<file path="src/rtl/instruction_fetch_unit.sv">
// Instruction fetch front end: owns the PC, drives synchronous ROM addressing and
// retires one instruction per cycle while running; next-PC is presented to the ROM combinationally.
package ifu_pkg;
  localparam int unsigned INSN_WIDTH = 16;
  localparam int unsigned DATA_WIDTH = 8;
  localparam logic [INSN_WIDTH-1:0] INSN_HLT = 16'hF000;
endpackage

module instruction_fetch_unit
  import ifu_pkg::*;
#(
  parameter int unsigned PC_WIDTH    = 8,
  parameter int unsigned COUNT_WIDTH = 16
) (
  input  logic                   clk,
  input  logic                   reset_n,
  input  logic                   start,
  input  logic                   halt,
  input  logic                   branch,
  input  logic                   jump,
  input  logic                   relative,
  input  logic [DATA_WIDTH-1:0]  destBranchJump,
  input  logic                   compareFlag,
  output logic [PC_WIDTH-1:0]    romAddr,
  input  logic [INSN_WIDTH-1:0]  romData,
  output logic [INSN_WIDTH-1:0]  instruction,
  output logic [PC_WIDTH-1:0]    pc,
  output logic                   insnValid,
  output logic                   done,
  output logic [COUNT_WIDTH-1:0] insnCount
);

  typedef enum logic [1:0] {
    IDLE   = 2'b00,
    RUN    = 2'b01,
    HALTED = 2'b10
  } state_t;

  state_t                 state_q, state_d;
  logic [PC_WIDTH-1:0]    pc_q, next_pc, target, offset_sext, dest_zext;
  logic [COUNT_WIDTH-1:0] count_q;
  logic                   running;

  assign running     = (state_q == RUN);
  assign offset_sext = PC_WIDTH'($signed(destBranchJump));
  assign dest_zext   = PC_WIDTH'(destBranchJump);
  assign target      = relative ? (pc_q + offset_sext) : dest_zext;

  always_comb begin
    next_pc = pc_q;
    if (!running) begin
      if (start) next_pc = '0;
    end else if (halt) begin
      next_pc = pc_q;
    end else if (jump) begin
      next_pc = target;
    end else if (branch && compareFlag) begin
      next_pc = target;
    end else begin
      next_pc = pc_q + PC_WIDTH'(1);
    end
  end

  always_comb begin
    state_d = state_q;
    case (state_q)
      IDLE, HALTED: if (start) state_d = RUN;
      RUN:          if (halt)  state_d = HALTED;
      default:      state_d = IDLE;
    endcase
  end

  always_ff @(posedge clk or negedge reset_n) begin
    if (!reset_n) begin
      state_q <= IDLE;
      pc_q    <= '0;
      count_q <= '0;
    end else begin
      state_q <= state_d;
      pc_q    <= next_pc;
      // Counts the HLT cycle too; a restart clears it before counting resumes.
      if (running) begin
        if (!(&count_q)) count_q <= count_q + COUNT_WIDTH'(1);
      end else if (start) begin
        count_q <= '0;
      end
    end
  end

  assign romAddr     = next_pc;
  assign pc          = pc_q;
  assign insnValid   = running;
  assign done        = (state_q == HALTED);
  assign instruction = running ? romData : INSN_HLT;
  assign insnCount   = count_q;

endmodule

</file>
<file path="config.mk">
export PLATFORM = ihp-sg13g2
export DESIGN_NAME = instruction_fetch_unit
export DESIGN_NICKNAME = d
export VERILOG_FILES = /design/src/rtl/instruction_fetch_unit.sv
export SDC_FILE = /design/constraint.sdc
export NUM_CORES = 1
export LEC_CHECK = 0
export ABC_AREA = 0
export BUFFER_PORTS_ARGS = -buffer_cell sg13g2_buf_2
export CAP_MARGIN = 40
export CORE_ASPECT_RATIO = 0.8
export CORE_MARGIN = 20
export CORE_UTILIZATION = 45
export CTS_BUF_LIST = sg13g2_buf_16
export CTS_CLUSTER_SIZE = 6
export DETAILED_ROUTE_END_ITERATION = 16
export PLACE_DENSITY = 0.79
export RECOVER_POWER = 100
export REMOVE_ABC_BUFFERS = 1
export SYNTH_ARGS = -nofsm -noshare
export SYNTH_HDL_FRONTEND = slang
export SYNTH_SLANG_ARGS = --single-unit
</file>
<file path="constraint.sdc">
create_clock -name clk -period 3.15 [get_ports clk]
set_input_delay 0.1575 -clock clk [delete_from_list [all_inputs] [get_ports clk]]
set_output_delay 0.1575 -clock clk [all_outputs]
set_load 0.1 [all_outputs]
</file>
==> results of run 1 <==
## area by class of cell
| cell class | instances | area share (%) |
|---|---|---|
| Clock inverter | 2 | 0.245 |
| Clock buffer | 5 | 5.11 |
| Multi-Input combinational cell | 218 | 47.0 |
| Sequential cell | 26 | 28.7 |
| Inverter | 15 | 1.84 |
| Timing Repair Buffer | 97 | 17.1 |
## worst paths after layout
check | endpoint | from | slack, ns
min in group asynchronous | insnCount[8]$_DFFE_PN0P_ | reset_n | 0.30
setup / recovery | romAddr[7] | pc[4]$_DFF_PN0_ | 1.02
hold reg to reg | state_q[0]$_DFFE_PN0P_ | state_q[0]$_DFFE_PN0P_ | 0.29
hold / removal | insnCount[14]$_DFFE_PN0P_ | start | 0.22
setup reg to reg | insnCount[15]$_DFFE_PN0P_ | insnCount[0]$_DFFE_PN0P_ | 1.45
max in group asynchronous | insnCount[7]$_DFFE_PN0P_ | reset_n | 2.54
## placed cells by master, fill, tap and decap left out
cell type and count:
buf_2 30, xnor2_1 5, dfrbpq_1 26, mux2_1 1
nand2_1 33, inv_1 17, mux2_2 1, and2_1 17
or3_1 2, nor2b_1 2, a21oi_1 22, a21o_1 5
o21ai_1 32, nor2_1 14, and4_1 1, xor2_1 6
nand3_1 23, nor4_1 6, nand2b_1 7, buf_1 67
buf_16 5, nand3b_1 3, a221oi_1 3, and3_1 2
a22oi_1 8, or4_1 1, nand4_1 5, nor3_1 11
or2_1 7, nand2b_2 1
## registers in the layout (all words and copies together) (netlist names)
register	flops
state_q	2
pc	8
insnCount	16
## power breakdown
| group | internal, W | total, W | switching, W |
|---|---|---|---|
| registers | 0.000509 | 0.000544 | 0.0000343 |
| logic | 0.000132 | 0.000636 | 0.000504 |
| clock network | 0.000233 | 0.000329 | 0.0000962 |
## worst reg2reg max path: cells and delay by family, from the launching register on
family | cells | stage delay, ns
DFF | 1 | 0.25
AOI/OAI and AO/OA | 1 | 0.07
and+or+nand+nor | 6 | 1.24
## stage by stage
step | instances | power [W] | setup slack [ns] | cell area [sq um]
floorplan | 259 | 0.00105 | 0.290 | 3470
global placement | 356 | 0.00120 | 1.41 | 4320
finish | 363 | 0.00151 | 1.02 | 4430
detailed placement | 356 | 0.00121 | 1.31 | 4320
CTS | 363 | 0.00154 | 1.16 | 4560
global route | 363 | 0.00157 | 0.824 | 4430
## cells by family after synthesis
| kind of cell | Yosys count |
|---|---|
| AO/OA/AOI/OAI | 70 |
| XOR/XNOR | 11 |
| buffers and inverters | 25 |
| flip-flops | 26 |
| multiplexers | 2 |
| AND/OR/NAND/NOR | 135 |
## cell usage after synthesis (2+ instances only)
cell type and count:
a21o_1 5, a21oi_1 21, a221oi_1 3, a22oi_1 8
and2_1 17, and3_1 2, buf_1 8, dfrbpq_1 26
inv_1 15, nand2_1 32, nand2b_1 7, nand3_1 23
nand3b_1 3, nand4_1 5, nor2_1 14, nor2b_1 2
nor3_1 9, nor3_2 2, nor4_1 5, o21ai_1 32
or2_1 7, or3_1 2, xnor2_1 5, xor2_1 6
## per-layer routing
layer   GRT usage, %  wire length [microns]
Metal5             0                      0
Metal4             0                    128
Metal3          10.3                   3480
Metal2          19.0                   5180
==> summary.md, run 1 <==
| Metric | Value |
|---|---|
| Status | `completed` |
| Tightest Pin Transition | `0.442 ns` |
| Setup-failing EPs final | `0` |
| Die X | `139 microns` |
| Die area | `16700 sq um` |
| Max clock buf depth | `2` |
| Final worst path period share | `67.5%` |
| Initial antenna violation count | `0` |
| Area contributors post-synth | `dfrbpq_1 36%, o21ai_1 8.1%, nand2_1 6.5%, nand3_1 5.9%, a21oi_1 5.3%` |
| Initial core utilization | `47.7%` |
| Leak | `205 nW` |
| Critical path capture point type | `output pin` |
| N_diodes | `0` |
| YS warnings | `1` |
| Critical path buffers and inverters | `1` |
| Synth area leader | `dfrbpq_1` |
| Fill cells | `452` |
| Port buffer count | `81` |
| CTS Buf Count | `5` |
| Post-synthesis mux area share | `1.07%` |
| Setup Buffers After CTS | `0` |
| Post-DP HPWL | `7240 microns` |
| CTS tree | `built` |
| Startpoint type of the worst setup path | `register` |
| Crit-path max FO | `8` |
| RD Place Congestion | `0.505` |
| Post-DR vias/cell | `5.96` |
| Post-synthesis compound-gate area fraction | `19.3%` |
| Num rows | `20` |
| Max-fanout violation count | `0` |
| Critical path depth | `8` |
| CP max stage delay | `0.39 ns` |
| Post-synthesis simple-gate area fraction | `34.5%` |
| Gate Count Post-Synth | `269` |
| IO Pins | `82` |
| Avg Cell Area, Syn | `13.2 sq um` |
| Worst-path clk slew | `0.02 ns` |
| Post-synthesis xor/xnor area fraction | `4.48%` |
| Clk Latency, worst-skew pair | `0.13 ns` |
| Sequential fraction of the synthesis area | `35.7%` |
| Final net count | `395` |
| Hold Crit Depth | `2` |
| DR iter-0 viols | `132` |
| Area share of the largest cell type after synthesis | `35.7%` |
| CORE AREA | `7480 sq um` |
| Synth Flop Type | `dfrbpq_1` |
| Clk sink count | `26` |
| N_taps | `0` |
| Worst hold slack | `0.220 ns` |
| Share of cells above drive strength 1 | `10.2%` |
| Largest net degree at the start of global routing | `9` |
| Routed Antenna Nets | `0` |
| Root Buffer | `buf_16` |
| Worst Path Required | `2.99 ns` |
| Minimum clock period | `2.13 ns` |
| Htree depth | `2` |
| Critical-path top delay cell | `buf_1` |
| Max Clock Skew | `0.00118 ns` |
| Multi-input gate area | `2080 sq um` |
| #FFs+latches synth | `26` |
| DRC | `0` |
| TNS Setup | `0 ns` |
| Peak supply drop | `6.17 mV` |
| Vias | `2163` |
| R2R cell count | `7` |
| Drt total wl | `8800 microns` |
| Kind of critical path | `register to output pin` |
| Relative slew margins | `82.4%` |
| Worst hold path type | `input port to register` |
| Hold buffer count at CTS | `0` |
| Post-CTS sizing | `0` |
| Slew Limit Fails | `0` |
| Main combinational cell family by area after synthesis | `simple AND/OR/NAND/NOR gates` |
| Remaining Overflow, GRT | `0` |
| Gr usage total | `7.02%` |
| CP top delay family | `simple AND/OR/NAND/NOR gates` |
| RSZ-0062 raised after global routing | `no` |
| Max-cap violations | `0` |
| Post-Syn Area | `3560 sq um` |
| Final hold viol count | `0` |
| Drt wl/cell | `24.2 microns` |
| Final Core Density | `59.3%` |
| Layout Area Growth over Synthesis | `24.4%` |
| Fmax achieved | `470 MHz` |
| Power per cell area | `340 nW/um^2` |
| Seq. cell area | `1270 sq um` |
| DR pass1 iterations | `4` |
| Die H | `120 microns` |
| Crit path cell chain | `or2_1 -> nand3_1 -> a21oi_1 -> nor3_1 -> nor4_1 -> mux2_1 -> a221oi_1 -> buf_1` |
| Crit path DAT | `1.97 ns` |
| First-pass GRT wire length | `13600 microns` |
| Cell variety after synth | `34` |
| Vias in the first global route | `2149` |
Note: power is estimated with default switching activity, not from simulation.
==> run 2: changes to the inputs <==
--- a/config.mk
+++ b/config.mk
@@ -14,7 +14,7 @@
 export CTS_BUF_LIST = sg13g2_buf_16
 export CTS_CLUSTER_SIZE = 6
 export DETAILED_ROUTE_END_ITERATION = 16
-export PLACE_DENSITY = 0.79
+export PLACE_DENSITY = 0.82
 export RECOVER_POWER = 100
 export REMOVE_ABC_BUFFERS = 1
 export SYNTH_ARGS = -nofsm -noshare
==> constraint.sdc (replaced) <==
create_clock -name clk -period 1.7 [get_ports clk]
set_input_delay 0.085 -clock clk [delete_from_list [all_inputs] [get_ports clk]]
set_output_delay 0.085 -clock clk [all_outputs]
set_load 0.1 [all_outputs]
==> summary.md, run 2 (synthesized netlist as in run 1, its figures left out) <==
| Metric | Value |
|---|---|
| Power per cell area | `610 nW/um^2 (was 340 nW/um^2)` |
| RSZ-0062 raised after global routing | `yes (was no)` |
| First-pass GRT wire length | `13700 microns (was 13600 microns)` |
| Max Clock Skew | `0.00101 ns (was 0.00118 ns)` |
| Leak | `197 nW (was 205 nW)` |
| Crit path DAT | `1.56 ns (was 1.97 ns)` |
| N_diodes | `0 (unchanged)` |
| Remaining Overflow, GRT | `0 (unchanged)` |
| Max FFs per register | `16 (unchanged)` |
| Share of cells above drive strength 1 | `21.1% (was 10.2%)` |
| Hold Crit Depth | `2 (unchanged)` |
| Max-cap violations | `0 (unchanged)` |
| Clk Latency, worst-skew pair | `0.13 ns (about the same)` |
| Final hold viol count | `0 (unchanged)` |
| Slew Limit Fails | `0 (unchanged)` |
| Fmax achieved | `606 MHz` |
| Worst-path clk slew | `0.02 ns (about the same)` |
| Tightest Pin Transition | `0.430 ns (was 0.442 ns)` |
| Worst Path Required | `1.62 ns (was 2.99 ns)` |
| Crit path cell chain | `nand2_1 -> and4_2 -> a21o_1 -> a22oi_1 -> nor4_2 -> mux2_1 -> a221oi_1 -> buf_2 -> buf_16 (was or2_1 -> nand3_1 -> a21oi_1 -> nor3_1 -> nor4_1 -> mux2_1 -> a221oi_1 -> buf_1)` |
| Clk sink count | `26 (unchanged)` |
| Peak supply drop | `5.41 mV (was 6.17 mV)` |
| Relative slew margins | `82.9% (was 82.4%)` |
| Worst hold path type | `input port to register (unchanged)` |
| Initial antenna violation count | `0 (unchanged)` |
| Minimum clock period | `1.65 ns` |
| CORE AREA | `7480 sq um (unchanged)` |
| Max-fanout violation count | `0 (unchanged)` |
| Die H | `120 microns (unchanged)` |
| DRC | `0 (unchanged)` |
| Status | `completed (unchanged)` |
| Routed Antenna Nets | `0 (unchanged)` |
| Most common cell after layout, fill and taps aside | `buf_2 (was buf_1)` |
| Num rows | `20 (unchanged)` |
| Critical path depth | `9 (was 8)` |
| IO Pins | `82 (unchanged)` |
| Critical path capture point type | `output pin (unchanged)` |
| Critical path buffers and inverters | `2 (was 1)` |
| R2R cell count | `9 (was 7)` |
| Drt total wl | `9280 microns (was 8800 microns)` |
| CP top delay family | `simple AND/OR/NAND/NOR gates (unchanged)` |
| CP max stage delay | `0.23 ns (was 0.39 ns)` |
| Power, Total | `0.00292 W (was 0.00151 W)` |
| Hold buffer count at CTS | `0 (unchanged)` |
| Post-DP HPWL | `7400 microns (was 7240 microns)` |
| Kind of critical path | `register to output pin (unchanged)` |
| DR iter-0 viols | `165 (was 132)` |
| Port buffer count | `81 (unchanged)` |
| Gr usage total | `7.15% (was 7.02%)` |
| R2R Setup Slk | `0.17 ns (was 1.45 ns)` |
| CTS Buf Count | `5 (unchanged)` |
| Max clock buf depth | `2 (unchanged)` |
| Largest net degree at the start of global routing | `9 (unchanged)` |
| Drt wl/cell | `24.4 microns (was 24.2 microns)` |
| Root Buffer | `buf_16 (unchanged)` |
| Die area | `16700 sq um (unchanged)` |
| N_taps | `0 (unchanged)` |
| Crit-path max FO | `5 (was 8)` |
| CTS tree | `built (unchanged)` |
| Vias in the first global route | `2204 (was 2149)` |
| Initial core utilization | `47.7% (unchanged)` |
| Htree depth | `2 (unchanged)` |
| Critical-path top delay cell | `and4_2 (was buf_1)` |
| Startpoint type of the worst setup path | `register (unchanged)` |
| Die X | `139 microns (unchanged)` |
| Setup-failing EPs final | `0 (unchanged)` |
| Most frequent cells in the layout | `56 x buf_2, 54 x buf_1, 32 x o21ai_1 (was 67 x buf_1, 33 x nand2_1, 32 x o21ai_1)` |
| RD Place Congestion | `0.502 (was 0.505)` |
| DR pass1 iterations | `4 (unchanged)` |
| Vias | `2329 (was 2163)` |
| Final net count | `412 (was 395)` |
| Post-DR vias/cell | `6.13 (was 5.96)` |
| Dpl ws | `0.115 ns (was 1.31 ns)` |
| Fin worst setup slack | `0.0508 ns (was 1.02 ns)` |
| Final worst path period share | `97.0%` |
| Layout Area Growth over Synthesis | `34.2% (was 24.4%)` |
## run 2: final cells by class
cell class	instances	area, sq um
Clock inverter	2	10.9
Sequential cell	26	1280
Multi-Input combinational cell	218	2150
Timing Repair Buffer	114	1040
Fill cell	402	2690
Inverter	15	81.6
Clock buffer	5	227
## run 2: report_power, final
| part | switching [W] | total (W) | internal (W) |
|---|---|---|---|
| Clock | 0.000182 | 0.000614 | 0.000432 |
| Sequential | 0.0000630 | 0.00101 | 0.000945 |
| Combinational | 0.000964 | 0.00129 | 0.000331 |
| Total | 0.00121 | 0.00292 | 0.00171 |
## run 2: per-stage QoR
| stage | cells | TNS [ns] | util (%) | cell area, sq um | hold WS (ns) |
|---|---|---|---|---|---|
| floorplan | 259 | -14.40 | - | 3470 | 0.167 |
| global placement | 362 | 0 | 59.4 | 4440 | 0.272 |
| detailed placement | 362 | 0 | 59.4 | 4440 | 0.282 |
| CTS | 369 | 0 | 62.7 | 4690 | 0.134 |
| global route | 380 | -0.103 | 64.0 | 4780 | 0.145 |
| finish | 380 | 0 | 64.0 | 4780 | 0.145 |
## run 2: worst reg2reg max path, stage by stage (launching register included)
cell and delay, ns:
dfrbpq_1 0.19, nand2_1 0.07, and4_2 0.23, a21o_1 0.12
a22oi_1 0.11, nor4_2 0.12, mux2_1 0.19, a221oi_1 0.16
buf_2 0.13, buf_1 0.08
## run 2: layer usage
metal	share of wire [%]	wire length, microns	vias up	global-route usage [%]
Metal5	0	0	-	0
Metal4	3.1	290	0	0
Metal3	42	3910	69	11.0
Metal2	55	5070	1068	18.6
Metal1	-	-	1192	-
## run 2: final timing paths
kind | from | to
worst max-delay path | pc[1]$_DFF_PN0_ | romAddr[7]
worst min-delay path | start | insnCount[13]$_DFFE_PN0P_
worst max register to register | pc[1]$_DFF_PN0_ | pc[7]$_DFF_PN0_
worst min register to register | state_q[0]$_DFFE_PN0P_ | state_q[0]$_DFFE_PN0P_
max in group asynchronous | reset_n | pc[6]$_DFF_PN0_
min in group asynchronous | reset_n | insnCount[1]$_DFFE_PN0P_
## run 2: what timing repair did
action,CTS,global route
endpoints found under the setup margin,2,6
gates cloned,0,0
resized for setup,5,10
endpoints found under the hold margin,0,0
setup buffers,0,11
pin swaps,0,9
==> run 3: changes to the inputs <==
--- a/config.mk
+++ b/config.mk
@@ -11,7 +11,7 @@
 export CORE_ASPECT_RATIO = 0.8
 export CORE_MARGIN = 20
 export CORE_UTILIZATION = 45
-export CTS_BUF_LIST = sg13g2_buf_16
+export CTS_BUF_LIST = sg13g2_buf_4 sg13g2_buf_8
 export CTS_CLUSTER_SIZE = 6
 export DETAILED_ROUTE_END_ITERATION = 16
 export PLACE_DENSITY = 0.82
==> summary.md, run 3 (synthesized netlist as in run 1, its figures left out) <==
| Metric | Value |
|---|---|
| Status | `completed (unchanged)` |
| N_taps | `0 (unchanged)` |
| Worst hold path type | `input port to register (unchanged)` |
| Most common cell after layout, fill and taps aside | `buf_1 (was buf_2)` |
| Drt total wl | `9410 microns (was 9280 microns)` |
| Crit path DAT | `1.61 ns (was 1.56 ns)` |
| Share of cells above drive strength 1 | `22.8% (was 21.1%)` |
| Root Buffer | `buf_4 (was buf_16)` |
| Hold buffer count at CTS | `0 (unchanged)` |
| Peak supply drop | `5.80 mV (was 5.41 mV)` |
| Worst-path clk slew | `0.05 ns (was 0.02 ns)` |
| Post-DR vias/cell | `6.10 (was 6.13)` |
| Die H | `120 microns (unchanged)` |
| Fmax achieved | `590 MHz (was 606 MHz)` |
| Die X | `139 microns (unchanged)` |
| Largest net degree at the start of global routing | `9 (unchanged)` |
| Max-fanout violation count | `0 (unchanged)` |
| First-pass GRT wire length | `13700 microns (about the same)` |
| Num rows | `20 (unchanged)` |
| N_diodes | `0 (unchanged)` |
| Metal2 WL | `5080 microns (was 5070 microns)` |
| Power, Total | `0.00258 W (was 0.00292 W)` |
| TNS Setup | `0 ns (unchanged)` |
| Remaining Overflow, GRT | `0 (unchanged)` |
| Clk sink count | `26 (unchanged)` |
| Vias | `2325 (was 2329)` |
| Crit path cell chain | `nand2_1 -> and4_2 -> a21o_1 -> a22oi_1 -> nor4_2 -> mux2_1 -> a221oi_1 -> buf_2 -> buf_16 (unchanged)` |
| CORE AREA | `7480 sq um (unchanged)` |
| Crit-path max FO | `5 (unchanged)` |
| Switching Fraction | `45.6% (was 41.4%)` |
| CP max stage delay | `0.23 ns (about the same)` |
| IO Pins | `82 (unchanged)` |
| Final net count | `413 (was 412)` |
| GRT Metal3 Usage | `11.1% (was 11.0%)` |
| Layout Area Growth over Synthesis | `32.3% (was 34.2%)` |
| RSZ-0062 raised after global routing | `yes (unchanged)` |
| Startpoint type of the worst setup path | `register (unchanged)` |
| Internal | `0.00140 W (was 0.00171 W)` |
| Drt wl/cell | `24.7 microns (was 24.4 microns)` |
| Most frequent cells in the layout | `55 x buf_1, 51 x buf_2, 32 x o21ai_1 (was 56 x buf_2, 54 x buf_1, 32 x o21ai_1)` |
| Setup-failing EPs final | `0 (unchanged)` |
| Vias in the first global route | `2204 (unchanged)` |
| Initial antenna violation count | `0 (unchanged)` |
| Critical path capture point type | `output pin (unchanged)` |
| Switching pwr | `0.00117 W (was 0.00121 W)` |
| Max FFs per register | `16 (unchanged)` |
| Max-cap violations | `0 (unchanged)` |
| Port buffer count | `81 (unchanged)` |
| Relative slew margins | `82.5% (was 82.9%)` |
| Htree depth | `2 (unchanged)` |
| Kind of critical path | `register to output pin (unchanged)` |
| Metal2 Usage GRT | `18.4% (was 18.6%)` |
| Critical-path top delay cell | `and4_2 (unchanged)` |
| Power per cell area | `547 nW/um^2 (was 610 nW/um^2)` |
| Comb pwr share | `51.2% (was 44.4%)` |
| Fin cells | `381 (was 380)` |
| Global Route Metal4 Usage | `0% (unchanged)` |
| RD Place Congestion | `0.502 (unchanged)` |
| Slew Limit Fails | `0 (unchanged)` |
| DR pass1 iterations | `4 (unchanged)` |
| Metal3 WL | `3960 microns (was 3910 microns)` |
| Flop pwr share | `39.0% (was 34.6%)` |
| Post-DP HPWL | `7400 microns (unchanged)` |
| CTS tree | `built (unchanged)` |
| Final Core Density | `63.1% (was 64.0%)` |
| Most Used Layer, Global Route | `Metal2 (unchanged)` |
| WL Metal4 | `356 microns (was 290 microns)` |
| Final hold viol count | `0 (unchanged)` |
| DRC | `0 (unchanged)` |
| Tightest Pin Transition | `0.439 ns (was 0.430 ns)` |
| Clk Latency, worst-skew pair | `0.20 ns (was 0.13 ns)` |
| Max clock buf depth | `2 (unchanged)` |
| Leak | `197 nW (about the same)` |
| Die area | `16700 sq um (unchanged)` |
| CTS Buf Count | `5 (unchanged)` |
| Max Clock Skew | `0.00470 ns (was 0.00101 ns)` |
| Routed Antenna Nets | `0 (unchanged)` |
| Clock power share | `9.8% (was 21.0%)` |
| DP Cell Count | `362 (unchanged)` |
| DR iter-0 viols | `173 (was 165)` |
| Final worst path period share | `99.7% (was 97.0%)` |
| Initial core utilization | `47.7% (unchanged)` |
| Gr usage total | `7.13% (was 7.15%)` |
| Worst Path Required | `1.62 ns (about the same)` |
| Minimum clock period | `1.70 ns (was 1.65 ns)` |
## run 3: cell types whose count changed in the layout (fill, tap and decap cells not counted), sizes merged
cell / change
buf: +1
## run 3: area by class of cell
type,count,area [sq um]
flip-flops and latches,26,1280
fillers,409,2760
clock buffers,5,72.6
clock inverters,2,10.9
inverters,15,81.6
repair buffers,115,1080
multi-input cells,218,2190
## run 3: critical path: cells and delay by family, from the launching register on
family | cells | cell delay (ns)
buf+inv | 2 | 0.23
flops | 1 | 0.20
simple gates | 3 | 0.41
compound gates | 3 | 0.39
mux | 1 | 0.19
## run 3: layer usage
| layer | vias up | part of all wire, % |
|---|---|---|
| Metal4 | 2 | 3.8 |
| Metal3 | 85 | 42 |
| Metal5 | - | 0.043 |
| Metal2 | 1049 | 54 |
| Metal1 | 1189 | - |
## run 3: stage by stage
| stage | instance area [sq um] | worst slack [ns] | hold slack (ns) |
|---|---|---|---|
| 2_1_floorplan | 3470 | -1.16 | 0.167 |
| 6_report | 4720 | 0.00476 | 0.0737 |
| 4_1_cts | 4570 | 0.00438 | 0.0679 |
| 3_3_place_gp | 4440 | 0.167 | 0.272 |
| 5_1_grt | 4720 | -0.102 | 0.0719 |
| 3_5_place_dp | 4440 | 0.115 | 0.282 |
## run 3: repair_timing
item | CTS | global route
endpoints found under the setup margin | 2 | 14
resized for setup | 8 | 21
pin swaps | 2 | 11
setup buffers | 2 | 10
## run 3: power groups by stage
stage	registers, W	logic [W]	clock network [W]
finish	0.00101	0.00132	0.000252
detailed placement	0.00101	0.00127	0
global route	0.00101	0.00139	0.000273
floorplan	0.00127	0.000676	0
global placement	0.00101	0.00125	0
CTS	0.000998	0.00128	0.000256
## run 3: path summary, 6_finish.rpt
check,start,end,slack [ns],cells past startpoint
setup / recovery,pc[1]$_DFF_PN0_,romAddr[7],0.005,9
hold / removal,start,insnCount[13]$_DFFE_PN0P_,0.07,2
setup reg to reg,pc[1]$_DFF_PN0_,pc[7]$_DFF_PN0_,0.20,9
hold reg to reg,state_q[0]$_DFFE_PN0P_,state_q[0]$_DFFE_PN0P_,0.30,1
max in group asynchronous,reset_n,insnCount[12]$_DFFE_PN0P_,1.00,3
min in group asynchronous,reset_n,insnCount[1]$_DFFE_PN0P_,0.21,1
